[config.mk]
export PLATFORM = ihp-sg13g2
export DESIGN_NAME = hero_write_rx
export DESIGN_NICKNAME = d
export VERILOG_FILES = /design/src/rtl/hero_write_rx.sv
export SDC_FILE = /design/constraint.sdc
export NUM_CORES = 1
export LEC_CHECK = 0
export BUFFER_PORTS_ARGS = -buffer_cell sg13g2_buf_1
export CAP_MARGIN = 25
export CORE_UTILIZATION = 53
export CTS_CLUSTER_DIAMETER = 60
export DETAILED_ROUTE_END_ITERATION = 10
export PLACE_DENSITY_LB_ADDON = 0.05
export SYNTH_ARGS = -nofsm -noshare
export SYNTH_HDL_FRONTEND = slang
export SYNTH_SLANG_ARGS = --single-unit
[constraint.sdc]
create_clock -name clk -period 1.4 [get_ports clk]
set_clock_uncertainty 0.15 [all_clocks]
set_input_delay 0.21 -clock clk [delete_from_list [all_inputs] [get_ports clk]]
set_output_delay 0.21 -clock clk [all_outputs]
set_load 0.01 [all_outputs]
[src/rtl/hero_write_rx.sv]
// hero_write_rx: receive end of the hero write bus.
// Registers incoming beats, frames them into transactions, buffers them in a
// small FIFO and presents them on a valid/ready interface. One credit pulse is
// returned to the transmitter for every beat drained downstream.
module hero_write_rx #(
  parameter int DEPTH     = 4,
  parameter int MAX_BEATS = 16
) (
  input  logic                         clk,
  input  logic                         rst_n,
  input  logic [45:0]                  hero_wr,
  output logic                         out_valid,
  input  logic                         out_ready,
  output logic [35:0]                  out_wdat,
  output logic [6:0]                   out_sub,
  output logic                         out_last,
  output logic [$clog2(MAX_BEATS)-1:0] out_beat_idx,
  output logic                         credit_return,
  output logic                         txn_done,
  output logic                         err_ovf,
  output logic                         err_proto,
  output logic                         err_len,
  input  logic                         err_clr
);

  localparam int AW   = $clog2(DEPTH);
  localparam int IDXW = $clog2(MAX_BEATS);
  localparam int EW   = 44 + IDXW;

  localparam logic [1:0] CT_IDLE    = 2'd0;
  localparam logic [1:0] CT_DONE    = 2'd2;
  localparam logic [1:0] CT_ILLEGAL = 2'd3;

  typedef enum logic [0:0] {
    WAIT_S   = 1'b0,
    IN_TXN_S = 1'b1
  } state_t;

  logic [45:0]     in_q;
  state_t          state_q, state_d;
  logic [IDXW-1:0] bcnt_q, bcnt_d;
  logic [EW-1:0]   mem_q [DEPTH];
  logic [AW-1:0]   wr_ptr_q, wr_ptr_d;
  logic [AW-1:0]   rd_ptr_q, rd_ptr_d;
  logic [AW:0]     count_q, count_d;
  logic            credit_q, credit_d;
  logic            txn_done_q, txn_done_d;
  logic            err_ovf_q, err_ovf_d;
  logic            err_proto_q, err_proto_d;
  logic            err_len_q, err_len_d;

  logic [EW-1:0]   wr_entry_d;
  logic [EW-1:0]   head_s;
  logic            wr_en_s;
  logic            pop_s;
  logic            full_s;
  logic            legal_s;
  logic            proto_s;
  logic            wr_last_s;
  logic            len_hit_s;

  // Next-state logic: beat qualification, framing, FIFO pointers and flags.
  always_comb begin
    state_d     = state_q;
    bcnt_d      = bcnt_q;
    wr_ptr_d    = wr_ptr_q;
    rd_ptr_d    = rd_ptr_q;
    count_d     = count_q;
    wr_last_s   = 1'b0;
    len_hit_s   = 1'b0;

    pop_s   = (count_q != {(AW+1){1'b0}}) & out_ready;
    full_s  = (count_q == (AW+1)'(DEPTH));
    legal_s = in_q[0] & (in_q[45:44] != CT_IDLE) & (in_q[45:44] != CT_ILLEGAL);
    proto_s = in_q[0] & (in_q[45:44] == CT_ILLEGAL);

    // Framing advances on every legal beat, even one later dropped on overflow.
    if (legal_s) begin
      if (in_q[45:44] == CT_DONE) begin
        wr_last_s = 1'b1;
        state_d   = WAIT_S;
        bcnt_d    = {IDXW{1'b0}};
      end else if (bcnt_q == IDXW'(MAX_BEATS - 1)) begin
        wr_last_s = 1'b1;
        len_hit_s = 1'b1;
        state_d   = WAIT_S;
        bcnt_d    = {IDXW{1'b0}};
      end else begin
        state_d   = IN_TXN_S;
        bcnt_d    = bcnt_q + IDXW'(1);
      end
    end else begin
      state_d = state_q;
    end

    wr_entry_d = {in_q[43:8], in_q[7:1], wr_last_s, bcnt_q};
    // A pop in the same cycle frees the slot, so a full FIFO still accepts.
    wr_en_s    = legal_s & (~full_s | pop_s);

    if (wr_en_s) begin
      wr_ptr_d = wr_ptr_q + AW'(1);
    end else begin
      wr_ptr_d = wr_ptr_q;
    end

    if (pop_s) begin
      rd_ptr_d = rd_ptr_q + AW'(1);
    end else begin
      rd_ptr_d = rd_ptr_q;
    end

    case ({wr_en_s, pop_s})
      2'b10:   count_d = count_q + (AW+1)'(1);
      2'b01:   count_d = count_q - (AW+1)'(1);
      default: count_d = count_q;
    endcase

    credit_d    = pop_s;
    txn_done_d  = legal_s & wr_last_s;
    // Set takes priority over a clear arriving in the same cycle.
    err_ovf_d   = (err_ovf_q & ~err_clr) | (legal_s & full_s & ~pop_s);
    err_proto_d = (err_proto_q & ~err_clr) | proto_s;
    err_len_d   = (err_len_q & ~err_clr) | len_hit_s;
  end

  // Control state: input register, framing FSM, FIFO pointers and output pulses.
  always_ff @(posedge clk or negedge rst_n) begin
    if (!rst_n) begin
      in_q        <= 46'd0;
      state_q     <= WAIT_S;
      bcnt_q      <= {IDXW{1'b0}};
      wr_ptr_q    <= {AW{1'b0}};
      rd_ptr_q    <= {AW{1'b0}};
      count_q     <= {(AW+1){1'b0}};
      credit_q    <= 1'b0;
      txn_done_q  <= 1'b0;
      err_ovf_q   <= 1'b0;
      err_proto_q <= 1'b0;
      err_len_q   <= 1'b0;
    end else begin
      in_q        <= hero_wr;
      state_q     <= state_d;
      bcnt_q      <= bcnt_d;
      wr_ptr_q    <= wr_ptr_d;
      rd_ptr_q    <= rd_ptr_d;
      count_q     <= count_d;
      credit_q    <= credit_d;
      txn_done_q  <= txn_done_d;
      err_ovf_q   <= err_ovf_d;
      err_proto_q <= err_proto_d;
      err_len_q   <= err_len_d;
    end
  end

  // Beat storage; contents are only observed through the occupancy-gated head.
  always_ff @(posedge clk) begin
    if (wr_en_s) begin
      mem_q[wr_ptr_q] <= wr_entry_d;
    end
  end

  assign out_valid     = (count_q != {(AW+1){1'b0}});
  assign head_s        = out_valid ? mem_q[rd_ptr_q] : {EW{1'b0}};
  assign out_wdat      = head_s[43+IDXW:8+IDXW];
  assign out_sub       = head_s[7+IDXW:1+IDXW];
  assign out_last      = head_s[IDXW];
  assign out_beat_idx  = head_s[IDXW-1:0];
  assign credit_return = credit_q;
  assign txn_done      = txn_done_q;
  assign err_ovf       = err_ovf_q;
  assign err_proto     = err_proto_q;
  assign err_len       = err_len_q;

endmodule

[ihp-sg13g2_excerpts/config.mk]
# Excerpt of ihp-sg13g2/config.mk
# A value set with ?= is a default, which the design's own settings replace.
export DONT_USE_CELLS += \
sg13g2_lgcp_1 \
sg13g2_sighold \
sg13g2_slgcp_1 \
sg13g2_dfrbp_2
export IO_PLACER_V ?= Metal2
export IO_PLACER_H ?= Metal3
export CORE_MARGIN ?= 17.5
export PLACE_DENSITY ?= 0.65
export MIN_ROUTING_LAYER    ?= Metal2
export MAX_ROUTING_LAYER    ?= Metal5
[ihp-sg13g2_excerpts/tech.lef]
# Excerpt of ihp-sg13g2/lef/sg13g2_tech.lef
LAYER Metal1
  TYPE ROUTING ;
  DIRECTION HORIZONTAL ;
  PITCH 0.42 ;
  WIDTH 0.16 ;
END Metal1
LAYER Metal2
  TYPE ROUTING ;
  DIRECTION VERTICAL ;
  PITCH 0.48 ;
  WIDTH 0.20 ;
END Metal2
LAYER Metal3
  TYPE ROUTING ;
  DIRECTION HORIZONTAL ;
  PITCH 0.42 ;
  WIDTH 0.20 ;
END Metal3
LAYER Metal4
  TYPE ROUTING ;
  DIRECTION VERTICAL ;
  PITCH 0.48 ;
  WIDTH 0.20 ;
END Metal4
LAYER Metal5
  TYPE ROUTING ;
  DIRECTION HORIZONTAL ;
  PITCH 0.42 ;
  WIDTH 0.20 ;
END Metal5
# Excerpt of ihp-sg13g2/lef/sg13g2_stdcell.lef
SITE CoreSite
  CLASS CORE ;
  SIZE 0.48 BY 3.78 ;
END CoreSite
[ihp-sg13g2_excerpts/setRC.tcl]
# Excerpt of ihp-sg13g2/setRC.tcl
# Resistance in kohm and capacitance in pF, per um of wire. Final timing uses extracted values instead.
set_layer_rc -layer Metal2 -resistance 2.53519E-03 -capacitance 1.69121E-04
set_layer_rc -layer Metal3 -resistance 1.54329E-03 -capacitance 1.82832E-04
set_layer_rc -layer Metal4 -resistance 6.31424E-04 -capacitance 1.66454E-04
set_layer_rc -layer Metal5 -resistance 6.84051E-04 -capacitance 8.57431E-05
set_wire_rc -signal -resistance 2.07259E-03 -capacitance 1.73072E-04
set_wire_rc -clock -resistance 2.48603E-03 -capacitance 1.44812E-04
[ihp-sg13g2_excerpts/cells.lib]
/* An excerpt, not the whole library; the values are those that the flow read. It holds, for a
   selection of cell families, the type with the most total area after synthesis (run 1). It also
   covers part of the worst setup path after synthesis (run 1). Delay tables are given for some arcs
   of that path, cut to the rows and columns near its slews and loads. Where several tables fit an
   arc's edges, the slowest sets its delay; tables that set no delay on this path are left out.
   Everything else is left out. */
/* ihp-sg13g2/lib/sg13g2_stdcell_typ_1p20V_25C.lib */
library (sg13g2_stdcell_typ_1p20V_25C) {
  delay_model : table_lookup;
  capacitive_load_unit (1,pf);
  leakage_power_unit : "1pW";
  time_unit : "1ns";
  voltage_unit : "1V";
  nom_temperature : 25;
  nom_voltage : 1.2;
  operating_conditions (sg13g2_stdcell_typ_1p20V_25C) {
    process : 1;
    temperature : 25;
    voltage : 1.2;
  }
  lu_table_template (TIMING_DELAY_7x7ds1) {
    variable_1 : input_net_transition;
    variable_2 : total_output_net_capacitance;
  }
  cell (sg13g2_and2_2) {
    area : 10.8864;
    pin (X) {
      direction : "output";
      function : "(A*B)";
      timing () {
        related_pin : "B";
        timing_sense : positive_unate;
        timing_type : combinational;
        cell_rise (TIMING_DELAY_7x7ds1) {
          index_1 ("0.0966, 0.174, 0.3294");
          index_2 ("0.001, 0.0468");
          values ( \
            "0.119986, 0.198528", \
            "0.144608, 0.224905", \
            "0.181627, 0.265615" \
          );
        }
      }
    }
    pin (A) {
      direction : "input";
      capacitance : 0.00253864;
    }
    pin (B) {
      direction : "input";
      capacitance : 0.00255322;
    }
  }
  cell (sg13g2_buf_16) {
    area : 45.36;
    cell_leakage_power : 1385.39;
    pin (X) {
      direction : "output";
      function : "A";
      timing () {
        related_pin : "A";
        timing_sense : positive_unate;
        timing_type : combinational;
        cell_fall (TIMING_DELAY_7x7ds1) {
          index_1 ("0.0186, 0.0966, 0.174");
          index_2 ("0.001, 0.3744, 0.624");
          values ( \
            "0.0631229, 0.12956, 0.165312", \
            "0.100157, 0.167888, 0.203552", \
            "0.124746, 0.194519, 0.230303" \
          );
        }
      }
    }
    pin (A) {
      direction : "input";
      capacitance : 0.0170499;
    }
  }
  cell (sg13g2_buf_8) {
    area : 23.5872;
    pin (X) {
      direction : "output";
      function : "A";
      timing () {
        related_pin : "A";
        timing_sense : positive_unate;
        timing_type : combinational;
        cell_rise (TIMING_DELAY_7x7ds1) {
          index_1 ("0.0186, 0.0966");
          index_2 ("0.001, 0.1872, 0.312");
          values ( \
            "0.0558704, 0.128711, 0.172578", \
            "0.0936785, 0.167695, 0.211413" \
          );
        }
      }
    }
    pin (A) {
      direction : "input";
      capacitance : 0.00856578;
    }
  }
  cell (sg13g2_dfrbpq_1) {
    area : 48.9888;
    cell_leakage_power : 510.516;
    pin (Q) {
      direction : "output";
      function : "IQ";
      timing () {
        related_pin : "CLK";
        timing_sense : non_unate;
        timing_type : rising_edge;
        cell_rise (TIMING_DELAY_7x7ds1) {
          index_1 ("0.0186, 0.0966");
          index_2 ("0.001, 0.0234");
          values ( \
            "0.156312, 0.221556", \
            "0.193883, 0.259702" \
          );
        }
      }
    }
    pin (CLK) {
      direction : "input";
      capacitance : 0.00276968;
    }
    pin (D) {
      direction : "input";
      capacitance : 0.00141962;
    }
    pin (RESET_B) {
      direction : "input";
      capacitance : 0.00508666;
    }
    ff (IQ,IQN) {
      clear : "RESET_B'";
      clocked_on : "CLK";
      next_state : "D";
    }
  }
  cell (sg13g2_mux2_1) {
    area : 18.144;
    cell_leakage_power : 246.339;
    pin (X) {
      direction : "output";
      function : "(!S*A0)+(S*A1)";
      timing () {
        related_pin : "S";
        timing_sense : negative_unate;
        timing_type : combinational;
        when : "(A0 * !A1)";
        cell_rise (TIMING_DELAY_7x7ds1) {
          index_1 ("0.0186, 0.0966");
          index_2 ("0.001, 0.0234");
          values ( \
            "0.115562, 0.184804", \
            "0.148863, 0.218209" \
          );
        }
      }
    }
    pin (A0) {
      direction : "input";
      capacitance : 0.00278055;
    }
    pin (A1) {
      direction : "input";
      capacitance : 0.00288461;
    }
    pin (S) {
      direction : "input";
      capacitance : 0.00505031;
    }
  }
  cell (sg13g2_nand4_1) {
    area : 10.8864;
    cell_leakage_power : 91.5718;
    pin (Y) {
      direction : "output";
      function : "!(A*B*C*D)";
      timing () {
        related_pin : "C";
        timing_sense : negative_unate;
        timing_type : combinational;
        cell_fall (TIMING_DELAY_7x7ds1) {
          index_1 ("0.0186, 0.0966");
          index_2 ("0.001, 0.0234");
          values ( \
            "0.0791897, 0.257114", \
            "0.10484, 0.287102" \
          );
        }
      }
    }
    pin (A) {
      direction : "input";
      capacitance : 0.00287103;
    }
    pin (B) {
      direction : "input";
      capacitance : 0.00301034;
    }
    pin (C) {
      direction : "input";
      capacitance : 0.00302907;
    }
    pin (D) {
      direction : "input";
      capacitance : 0.00299934;
    }
  }
  cell (sg13g2_nor2b_1) {
    area : 9.072;
    cell_leakage_power : 130.258;
    pin (Y) {
      direction : "output";
      function : "!(A+!B_N)";
    }
    pin (A) {
      direction : "input";
      capacitance : 0.00292348;
    }
    pin (B_N) {
      direction : "input";
      capacitance : 0.00226593;
    }
  }
  cell (sg13g2_xor2_1) {
    area : 14.5152;
    pin (X) {
      direction : "output";
      function : "(A^B)";
      timing () {
        related_pin : "A";
        timing_sense : positive_unate;
        timing_type : combinational;
        when : "!B";
        cell_rise (TIMING_DELAY_7x7ds1) {
          index_1 ("0.0186, 0.0966");
          index_2 ("0.001, 0.0234");
          values ( \
            "0.0718354, 0.20564", \
            "0.108702, 0.241829" \
          );
        }
      }
    }
    pin (A) {
      direction : "input";
      capacitance : 0.00574527;
    }
    pin (B) {
      direction : "input";
      capacitance : 0.00513561;
    }
  }
}
# After elaboration in Yosys (flattened, before gate mapping)
# Memories as Yosys holds them, arrays and structs flattened.
# Index checks and enable logic that the tools add are counted.
[classes] add_sub_neg=5 n_eq_ne=7 n_mux=11 bitwise_logic=18 reduce_logical=3
[op_table] cell="48-bit two-way mux" count=1
[op_table] cell="1-bit bitwise AND" count=11
[op_table] cell="4-bit two-way mux" count=2
[op_table] cell="1-bit two-way mux" count=7
[op_table] cell="2-bit == test (second input constant)" count=3
[op_table] cell="3-bit case mux with 2 select lines" count=1
[op_table] cell="2-bit by 1-bit adder with 2-bit output (second input constant)" count=2
[op_table] cell="4-bit by 1-bit adder with 4-bit output (second input constant)" count=1
[op_table] cell="4-bit == test (second input constant)" count=1
[op_table] cell="1-bit bitwise OR" count=4
[op_table] cell="2-bit nonzero test" count=2
[op_table] cell="3-bit by 1-bit adder with 3-bit output (second input constant)" count=1
[op_table] cell="3-bit == test (second input constant)" count=1
[op_table] cell="1-bit NOT" count=3
[op_table] cell="3-bit nonzero test" count=1
[op_table] cell="3-bit by 1-bit subtractor with 3-bit output (second input constant)" count=1
[op_table] cell="2-bit by 1-bit == test with 1-bit output (second input constant)" count=1
[op_table] cell="2-bit != test (second input constant)" count=1
[totals] reg_bits=62 ramBits=192 in_bits=50 out_inout_bits=54 word_cells=55 memories=1
[memory_table] name="mem_q" depth=4 width=48 rd=1 rd_ports_with_merged_regs=0 wr=1 line="42" rtl="logic [EW-1:0] mem_q [DEPTH];"

# Depth between registers and ports, before layout
# Gate-level depths: netlist (run 1).
[logic_depth] depth_word=6 ltp_mapped=9 depth_no_buf=4

# Least setup slack after synthesis (run 1)
# No wires, ideal clock.
[synth_path] path_kind="register -> register" start="reg in_q[44]" end="mem mem_q[1][27] (netlist name)" setup_ns=0.118 t_arrival_ns=1.199 required_ns=1.132 path_slack_ns=-0.067 stages_incl_launch_ff=10 path_buffers=5 synth_period_minus_slack_ns=1.467 cell_sequence="dfrbpq_1 -> buf_8 -> xor2_1 -> and2_2 -> buf_8 -> nand4_1 -> buf_4 -> buf_16 -> buf_16 -> mux2_1"
[synth_between] elab_chain_cells=6 elab_cells_between_ends=7 cone_classes="1 x eq/ne; 2 x mux; 3 x bitwise; 1 x reduce/logical"
[synth_rtl] element="start, declared" line="39" rtl="logic [45:0] in_q;"
[synth_rtl] element="start signal, assigned" line="141" rtl="in_q <= hero_wr;"
[synth_rtl] element="2-bit nonzero test" line="74" rtl="legal_s = in_q[0] & (in_q[45:44] != CT_IDLE) & (in_q[45:44] != CT_ILLEGAL);"
[synth_rtl] element="1-bit bitwise AND" line="74"
[synth_rtl] element="1-bit bitwise AND *" line="74"
[synth_rtl] element="1-bit bitwise AND *" line="98" rtl="wr_en_s = legal_s & (~full_s | pop_s);"
[synth_rtl] element="1-bit two-way mux *" line="157" rtl="if (wr_en_s) begin"
[synth_rtl] element="1-bit two-way mux (implied by the code) *" line="158" rtl="mem_q[wr_ptr_q] <= wr_entry_d;"
[synth_rtl] element="end, declared" line="42"
# Mark *: on every way between the ends. The rest lies on a longest branch, timed or not.

# Worst setup path after layout (run 1)
[layout_path] start="reg rd_ptr_q[0]" end="out out_beat_idx[0]"
[layout_between] elab_chain_cells=2
[layout_rtl] element="start, declared" line="44" rtl="logic [AW-1:0] rd_ptr_q, rd_ptr_d;"
[layout_rtl] element="start signal, assigned" line="133" rtl="rd_ptr_q <= {AW{1'b0}};"
[layout_rtl] element="start signal, assigned" line="145" rtl="rd_ptr_q <= rd_ptr_d;"
[layout_rtl] element="memory 4 x 48 bit"
[layout_rtl] element="48-bit two-way mux" line="163" rtl="assign head_s = out_valid ? mem_q[rd_ptr_q] : {EW{1'b0}};"
[layout_rtl] element="end, declared" line="17" rtl="output logic [$clog2(MAX_BEATS)-1:0] out_beat_idx,"
# Every way passes these cells.

# Cells and area after synthesis (run 1), for the excerpt's cell types
[synth_cells_by_type] lib_cell="dfrbpq_1" count=254 area_um2=12443.2
[synth_cells_by_type] lib_cell="mux2_1" count=193 area_um2=3501.8
[synth_cells_by_type] lib_cell="nor2b_1" count=49 area_um2=444.5
[synth_cells_by_type] lib_cell="buf_16" count=6 area_um2=272.2
[synth_cells_by_type] lib_cell="nand4_1" count=8 area_um2=87.1
[synth_cells_by_type] lib_cell="buf_8" count=3 area_um2=70.8
[synth_cells_by_type] lib_cell="xor2_1" count=2 area_um2=29.0
[synth_cells_by_type] lib_cell="and2_2" count=1 area_um2=10.9
[synth_cells_by_type] lib_cell="types not in the excerpt (21)" count=158 area_um2=2832.1
[synth_cells_by_type] lib_cell="all cells" count=674 area_um2=19691.5

# Cell delays on the worst setup path before layout (run 1)
# No wires, ideal clock.
[synth_launch] path_kind="register -> register" launch_clk_at_ns=0.0000
[synth_arcs] lib_cell="dfrbpq_1" arc="CLK -> Q" edge_in_out="rise -> rise" input_slew_ns=0.0000 fanout=1 load_pF=0.0087 arc_delay_ns=0.1698
[synth_arcs] lib_cell="buf_8" arc="A -> X" edge_in_out="rise -> rise" input_slew_ns=0.0467 fanout=8 load_pF=0.0269 arc_delay_ns=0.0797
[synth_arcs] lib_cell="xor2_1" arc="A -> X" edge_in_out="rise -> rise" input_slew_ns=0.0281 fanout=7 load_pF=0.0208 arc_delay_ns=0.1943
[synth_arcs] lib_cell="and2_2" arc="B -> X" edge_in_out="rise -> rise" input_slew_ns=0.1976 fanout=3 load_pF=0.0150 arc_delay_ns=0.1749
[synth_arcs] lib_cell="buf_8" arc="A -> X" edge_in_out="rise -> rise" input_slew_ns=0.0526 fanout=10 load_pF=0.0329 arc_delay_ns=0.0849
[synth_arcs] lib_cell="nand4_1" arc="C -> Y" edge_in_out="rise -> fall" input_slew_ns=0.0312 fanout=1 load_pF=0.0036 arc_delay_ns=0.1036
[synth_arcs] lib_cell="buf_4" arc="A -> X" edge_in_out="fall -> fall" input_slew_ns=0.0856 fanout=3 load_pF=0.0238 arc_delay_ns=0.1106
[synth_arcs] lib_cell="buf_16" arc="A -> X" edge_in_out="fall -> fall" input_slew_ns=0.0350 fanout=10 load_pF=0.0736 arc_delay_ns=0.0839
[synth_arcs] lib_cell="buf_16" arc="A -> X" edge_in_out="fall -> fall" input_slew_ns=0.0301 fanout=10 load_pF=0.0500 arc_delay_ns=0.0773
[synth_arcs] lib_cell="mux2_1" arc="S -> X" edge_in_out="fall -> rise" input_slew_ns=0.0256 fanout=1 load_pF=0.0014 arc_delay_ns=0.1198
[synth_path_end] t_arrival_ns=1.1990 required_ns=1.1322 path_slack_ns=-0.0668

==> results of run 1 <==
-- metrics by stage --
step           worst slack (ns)  total power [mW]  instances  hold slack, ns  util [%]
2_1_floorplan           -0.0569              20.1        865          0.0922         -
3_3_place_gp             0.0185              22.3       1006           0.133      61.4
3_5_place_dp            -0.0308              22.6       1006           0.144      61.4
4_1_cts                  -0.167              30.2       1113          0.0430      70.2
5_1_grt                  -0.208              31.9       1129          0.0475      71.7
6_report                 -0.130              30.7       1129          0.0571      71.7
-- final timing paths --
path,endpoint,slack (ns)
max,out_beat_idx[0],-0.13
max reg2reg,mem_q[3][24],0.06
max in group asynchronous,count_q[0],0.72
min reg2reg,err_ovf,0.15
min in group clk,credit_return,0.12
min,bcnt_q[1],0.06
-- power by group through the flow --
stage / Clock, mW / Combinational [mW] / Sequential (mW)
global route: 7.25 / 9.46 / 15.1
global placement: 0 / 7.50 / 14.8
detailed placement: 0 / 7.60 / 15.0
CTS: 6.99 / 8.25 / 14.9
finish: 6.93 / 8.85 / 14.9
floorplan: 0 / 5.60 / 14.5
-- flip-flops by register name, summed over array words and instances (netlist names) --
signal         flops
err_proto          1
count_q            3
err_len            1
rd_ptr_q           2
mem_q            192
bcnt_q             4
credit_return      1
err_ovf            1
in_q              46
txn_done           1
wr_ptr_q           2
-- layer usage --
layer / part of all wire [%] / GRT usage (%) / up-vias
Metal5: 0.0060 / 0 / -
Metal2: 57 / 22.3 / 2909
Metal3: 42 / 12.9 / 75
Metal4: 1.2 / 0 / 2
Metal1: - / - / 3389
-- critical path, delay by kind of cell (launching register included) --
kind                   cells  cell delay (ns)
muxes                      1             0.23
and+or+nand+nor            1             0.12
DFF                        1             0.23
buffers and inverters      3             0.28
-- cell type report --
cell class	count	area share, %
Clock buffer	51	7.95
Clock inverter	4	0.0835
Inverter	8	0.188
Multi-Input combinational cell	357	24.9
Sequential cell	254	47.7
Tie cell	192	5.34
Timing Repair Buffer	263	13.8
-- synth_stat cells, types with 5 or more instances --
master	count
mux2_1	193
buf_16	6
nand2_1	10
buf_4	12
nor2b_1	49
buf_1	29
inv_1	8
mux4_1	48
nand2b_1	5
nand3_1	5
nand4_1	8
and2_1	5
o21ai_1	9
dfrbpq_1	254
-- what timing repair did --
item	CTS	global route
hold endpoints to repair	49	0
pin swaps	1	5
endpoints found under the setup margin	63	130
hold buffers	47	0
cloned	0	0
gates resized for setup	51	66
setup buffers	5	17
-- logic make-up (layout without fill, tap and decap cells) --
family                 count (synthesis)  in the layout  synth area share (%)
AO/OA/AOI/OAI                         17             17                 0.847
buffers and inverters                 62            326                  4.10
other                                  1            192                0.0369
XOR/XNOR                               6              6                 0.442
AND/OR/NAND/NOR                       93             93                  4.31
multiplexers                         241            241                  27.1
flip-flops                           254            254                  63.2
==> impl_metrics.yaml, run 1 <==
outcome:
  outcome: "finished, violations left"
  violations: "setup timing"
setup_path:
  arrival_ns: 1.17
  cp.required_ns: 1.04
  crit_start: "rd_ptr_q[0]"
  slowest_delay_ns: 0.23
  reg2reg_depth: 7
  cp_cell_sequence: "buf_8, buf_16, mux4_1, nor2b_1, buf_2"
  crit_path_start_kind: "flip-flop"
  r2r_start: "in_q[45]"
  critPathMaxFanout: 4
  critical_path.slowest_cell: "dfrbpq_2"
  end_kind: "primary output"
  path_class: "reg2out"
synthesis:
  synth.largest_area_cell: "dfrbpq_1"
  synthesis.area_um2: 19700
  synth.ff_latch_count: 254
  yosys_warnings: 1
  syn_avg_cell_area_um2: 29.2
  synth_cells: 674
  synth_ff_type: "dfrbpq_1"
  synth_cell_types: 29
  synth_top_area_share_pct: 63.2
  yosysSeqAreaShare_pct: 63.2
  synth_area_leaders: "dfrbpq_1, mux2_1, mux4_1"
clock_tree:
  cts_buffers: 42
  clockRootBuffer: "buf_8"
  htreeDepth: 3
  cts.sinks: 254
  insertion_delay_ns: 0.30
  clk_pin_slew_ns: 0.03
  tritoncts: "built"
  clockBufferDepth: 3
layout:
  seq_area_um2: 12500
  final_net_count: 1168
  nFillCells: 1436
  multi_input_area_um2: 6500
  area_delta_synth_final_pct: 32.5
  antenna_cells: 0
  final_common_cell: "dfrbpq_1"
  drive_above_1_share_pct: 17.4
  final_cell_mix: "dfrbpq_1, mux2_1, tiehi"
  design_area_um2: 26100
global_routing:
  grt_pass1_vias: 7054
  grt.total_usage_pct: 8.56
  antenna_found_initial: 0
  overflow: 0
  grt_pass1_wl_mm: 51.5
  grt_max_degree: 9
power:
  netSwitchingFraction_pct: 20.7
  p_comb_share_pct: 28.8
  p_int_mw: 24.3
  clock_power_share_pct: 22.6
  ir_drop_v: 0.0168
  powerDensity_nw_per_um2: 1180
  seq_power_share_pct: 48.6
  p_sw_mw: 6.36
  p_leak_nw: 894
timing:
  setup_viol: 48
  fin_crit_ns: 1.53
  slew_viol_final: 0
  fmax_ghz: 0.653
  min_period_over_period_pct: 109
  max_slew_margin_pct: 89.8
  tightest_slew_ns: 0.257
  grt_setup_unrepaired: "yes"
  fin_ws_ns: -0.130
  hold_viol: 0
  fanout_violations: 0
  fin_setup_tns_ns: -4.58
route:
  firstDrtPassIters: 6
  dr_wl_metal4_um: 410
  drc: 0
  wl_per_cell_um: 29.7
  drt-total-wl_mm: 33.5
  drt_iter0_markers: 280
  vias: 6375
  route.metal3.wl_mm: 14.0
  drtAntennaViolNets: 0
  wl_metal2_mm: 19.1
  viasPerCell: 5.65
floorplanning:
  pin_count: 104
  core_um2: 36400
  fp.dieArea_um2: 51900
  die_x_um: 228
  die_height_um: 228
  start_util_pct: 54.1
  nWellTaps: 0
  row_count: 50
placement:
  gp_congestion: 0.514
  io_buffers: 103
  placed_area_um2: 22300
  place_hpwl_mm: 24.3
flow_run:
  cap_violations: 0
worst_hold_path:
  hold_class: "in2async"
(Power assumes the default switching activity.)
==> run 2, diff against run 1 <==
CORE_UTILIZATION = 58   (was 53)
clock period = 1.45 ns   (was 1.4 ns; I/O delays follow)
==> impl_metrics.yaml, run 2 (synthesis gave the netlist of run 1 again) <==
setup_path:
  reg2reg_depth: 9
  cpMostUsedCell: "buf_16"
  end_kind: "primary output"
  arrival_ns: 1.15
  critPathBufInv: 3
  r2r_end: "mem_q[2][43]"
  cp_top_family: "buffers and inverters"
  r2r_start: "count_q[0]"
  crit_path_start_kind: "flip-flop"
  cp_cell_sequence: "buf_16, buf_16, mux4_1, nor2b_2, buf_2"
  path_class: "reg2out"
  slowest_delay_ns: 0.24
  cp.required_ns: 1.08
  r2r_setup_slack_ns: 0.06
  critPathMaxFanout: 7
  critical_path.slowest_cell: "dfrbpq_2"
timing:
  fin_crit_ns: 1.52
  max_slew_margin_pct: 86.5
  grt_setup_unrepaired: "yes"
  min_period_over_period_pct: 105
  fmax_ghz: 0.658
  fin_setup_tns_ns: -1.97
  hold_viol: 0
  slew_viol_final: 0
  tightest_slew_ns: 0.338
  fin_ws_ns: -0.0708
  fanout_violations: 0
  whs_ns: 0.139
  setup_viol: 45
route:
  vias: 6328
  viasPerCell: 5.62
  drt_iter0_markers: 232
  firstDrtPassIters: 4
  wl_per_cell_um: 29.0
  drtAntennaViolNets: 0
  dr_wl_metal4_um: 287
  drt-total-wl_mm: 32.6
  wl_metal2_mm: 18.5
  route.metal3.wl_mm: 13.9
  highest_layer: "Metal4"
  drc: 0
clock_tree:
  htreeDepth: 3
  insertion_delay_ns: 0.30
  clockBufferDepth: 3
  clockRootBuffer: "buf_8"
  clk_pin_slew_ns: 0.02
  cts.sinks: 254
  cts_buffers: 42
  tritoncts: "built"
worst_hold_path:
  hold_path_depth: 4
  hold_class: "in2reg"
  min-delay-start: "out_ready"
  hold_end: "credit_return"
floorplanning:
  die_height_um: 219
  start_util_pct: 59.0
  die_x_um: 219
  core_um2: 33400
  pin_count: 104
  fp.dieArea_um2: 48100
  nWellTaps: 0
  row_count: 48
layout:
  final_net_count: 1165
  drive_above_1_share_pct: 19.2
  final_common_cell: "dfrbpq_1"
  final_cell_mix: "dfrbpq_1, mux2_1, tiehi"
  multi_input_area_um2: 6550
  antenna_cells: 0
  seq_area_um2: 12400
  design_area_um2: 26300
  nFillCells: 1144
  area_delta_synth_final_pct: 33.4
  reg_top3: "mem_q: 192 flops, in_q: 46 flops, bcnt_q: 4 flops"
  largest-register: "mem_q"
  largest_reg_flops: 192
  postLayoutCoreUtil_pct: 78.7
flow_run:
  cap_violations: 0
global_routing:
  grt.total_usage_pct: 9.00
  grt_max_degree: 9
  grt_pass1_wl_mm: 50.9
  antenna_found_initial: 0
  grt_pass1_vias: 7215
  overflow: 0
power:
  powerDensity_nw_per_um2: 1140
  p_leak_nw: 708
  ir_drop_v: 0.0182
placement:
  place_hpwl_mm: 23.6
  placed_area_um2: 22300
  dp_slack_ns: -0.0198
  io_buffers: 103
  gp_congestion: 0.489
outcome:
  violations: "setup timing"
  outcome: "finished, violations left"
-- run 2: area by class of cell --
| type | count | area share [%] |
|---|---|---|
| flip-flops and latches | 254 | 47.4 |
| multi-input cells | 357 | 24.9 |
| repair buffers | 260 | 14.2 |
| clock buffers | 50 | 7.81 |
| tie cells | 192 | 5.31 |
| inverters | 8 | 0.214 |
| clock inverters | 4 | 0.104 |
-- run 2: what timing repair did --
action	in CTS	in global routing
setup buffers	8	8
cloned	0	0
setup endpoints to repair	93	173
gates resized for setup	128	29
endpoints found under the hold margin	49	0
hold buffers	47	0
pin swaps	4	2
-- run 2: where the power goes --
group	switching (mW)	internal, mW
clock	2.09	4.51
combinational	3.02	6.04
sequential	1.04	13.3
-- run 2: worst min-delay path: stages --
cell,delay [ns]
buf_1,0.07
inv_1,0.06
buf_1,0.11
nor2_1,0.09
-- run 2: layer usage --
layer | GRT usage [%] | vias to the layer above
Metal1 | - | 3383
Metal2 | 23.0 | 2890
Metal3 | 13.9 | 55
Metal4 | 0 | 0
Metal5 | 0 | -
-- run 2: how the worst max path moves through the flow --
stage,end,cells after the start,slack [ns],start
2_1_floorplan,mem_q[1][27],9,-0.007,in_q[44]
3_3_place_gp,out_wdat[25],6,0.006,count_q[0]
3_5_place_dp,mem_q[3][34],6,-0.02,out_ready
4_1_cts,out_sub[2],5,-0.09,rd_ptr_q[0]
5_1_grt,out_sub[2],5,-0.14,rd_ptr_q[0]
6_report,out_sub[2],5,-0.07,rd_ptr_q[0]
-- run 2: through the flow --
stage	cells	power [mW]
6_report	1125	30.0
5_1_grt	1125	31.1
4_1_cts	1117	29.8
3_5_place_dp	1008	21.7
3_3_place_gp	1008	21.5
2_1_floorplan	865	19.4
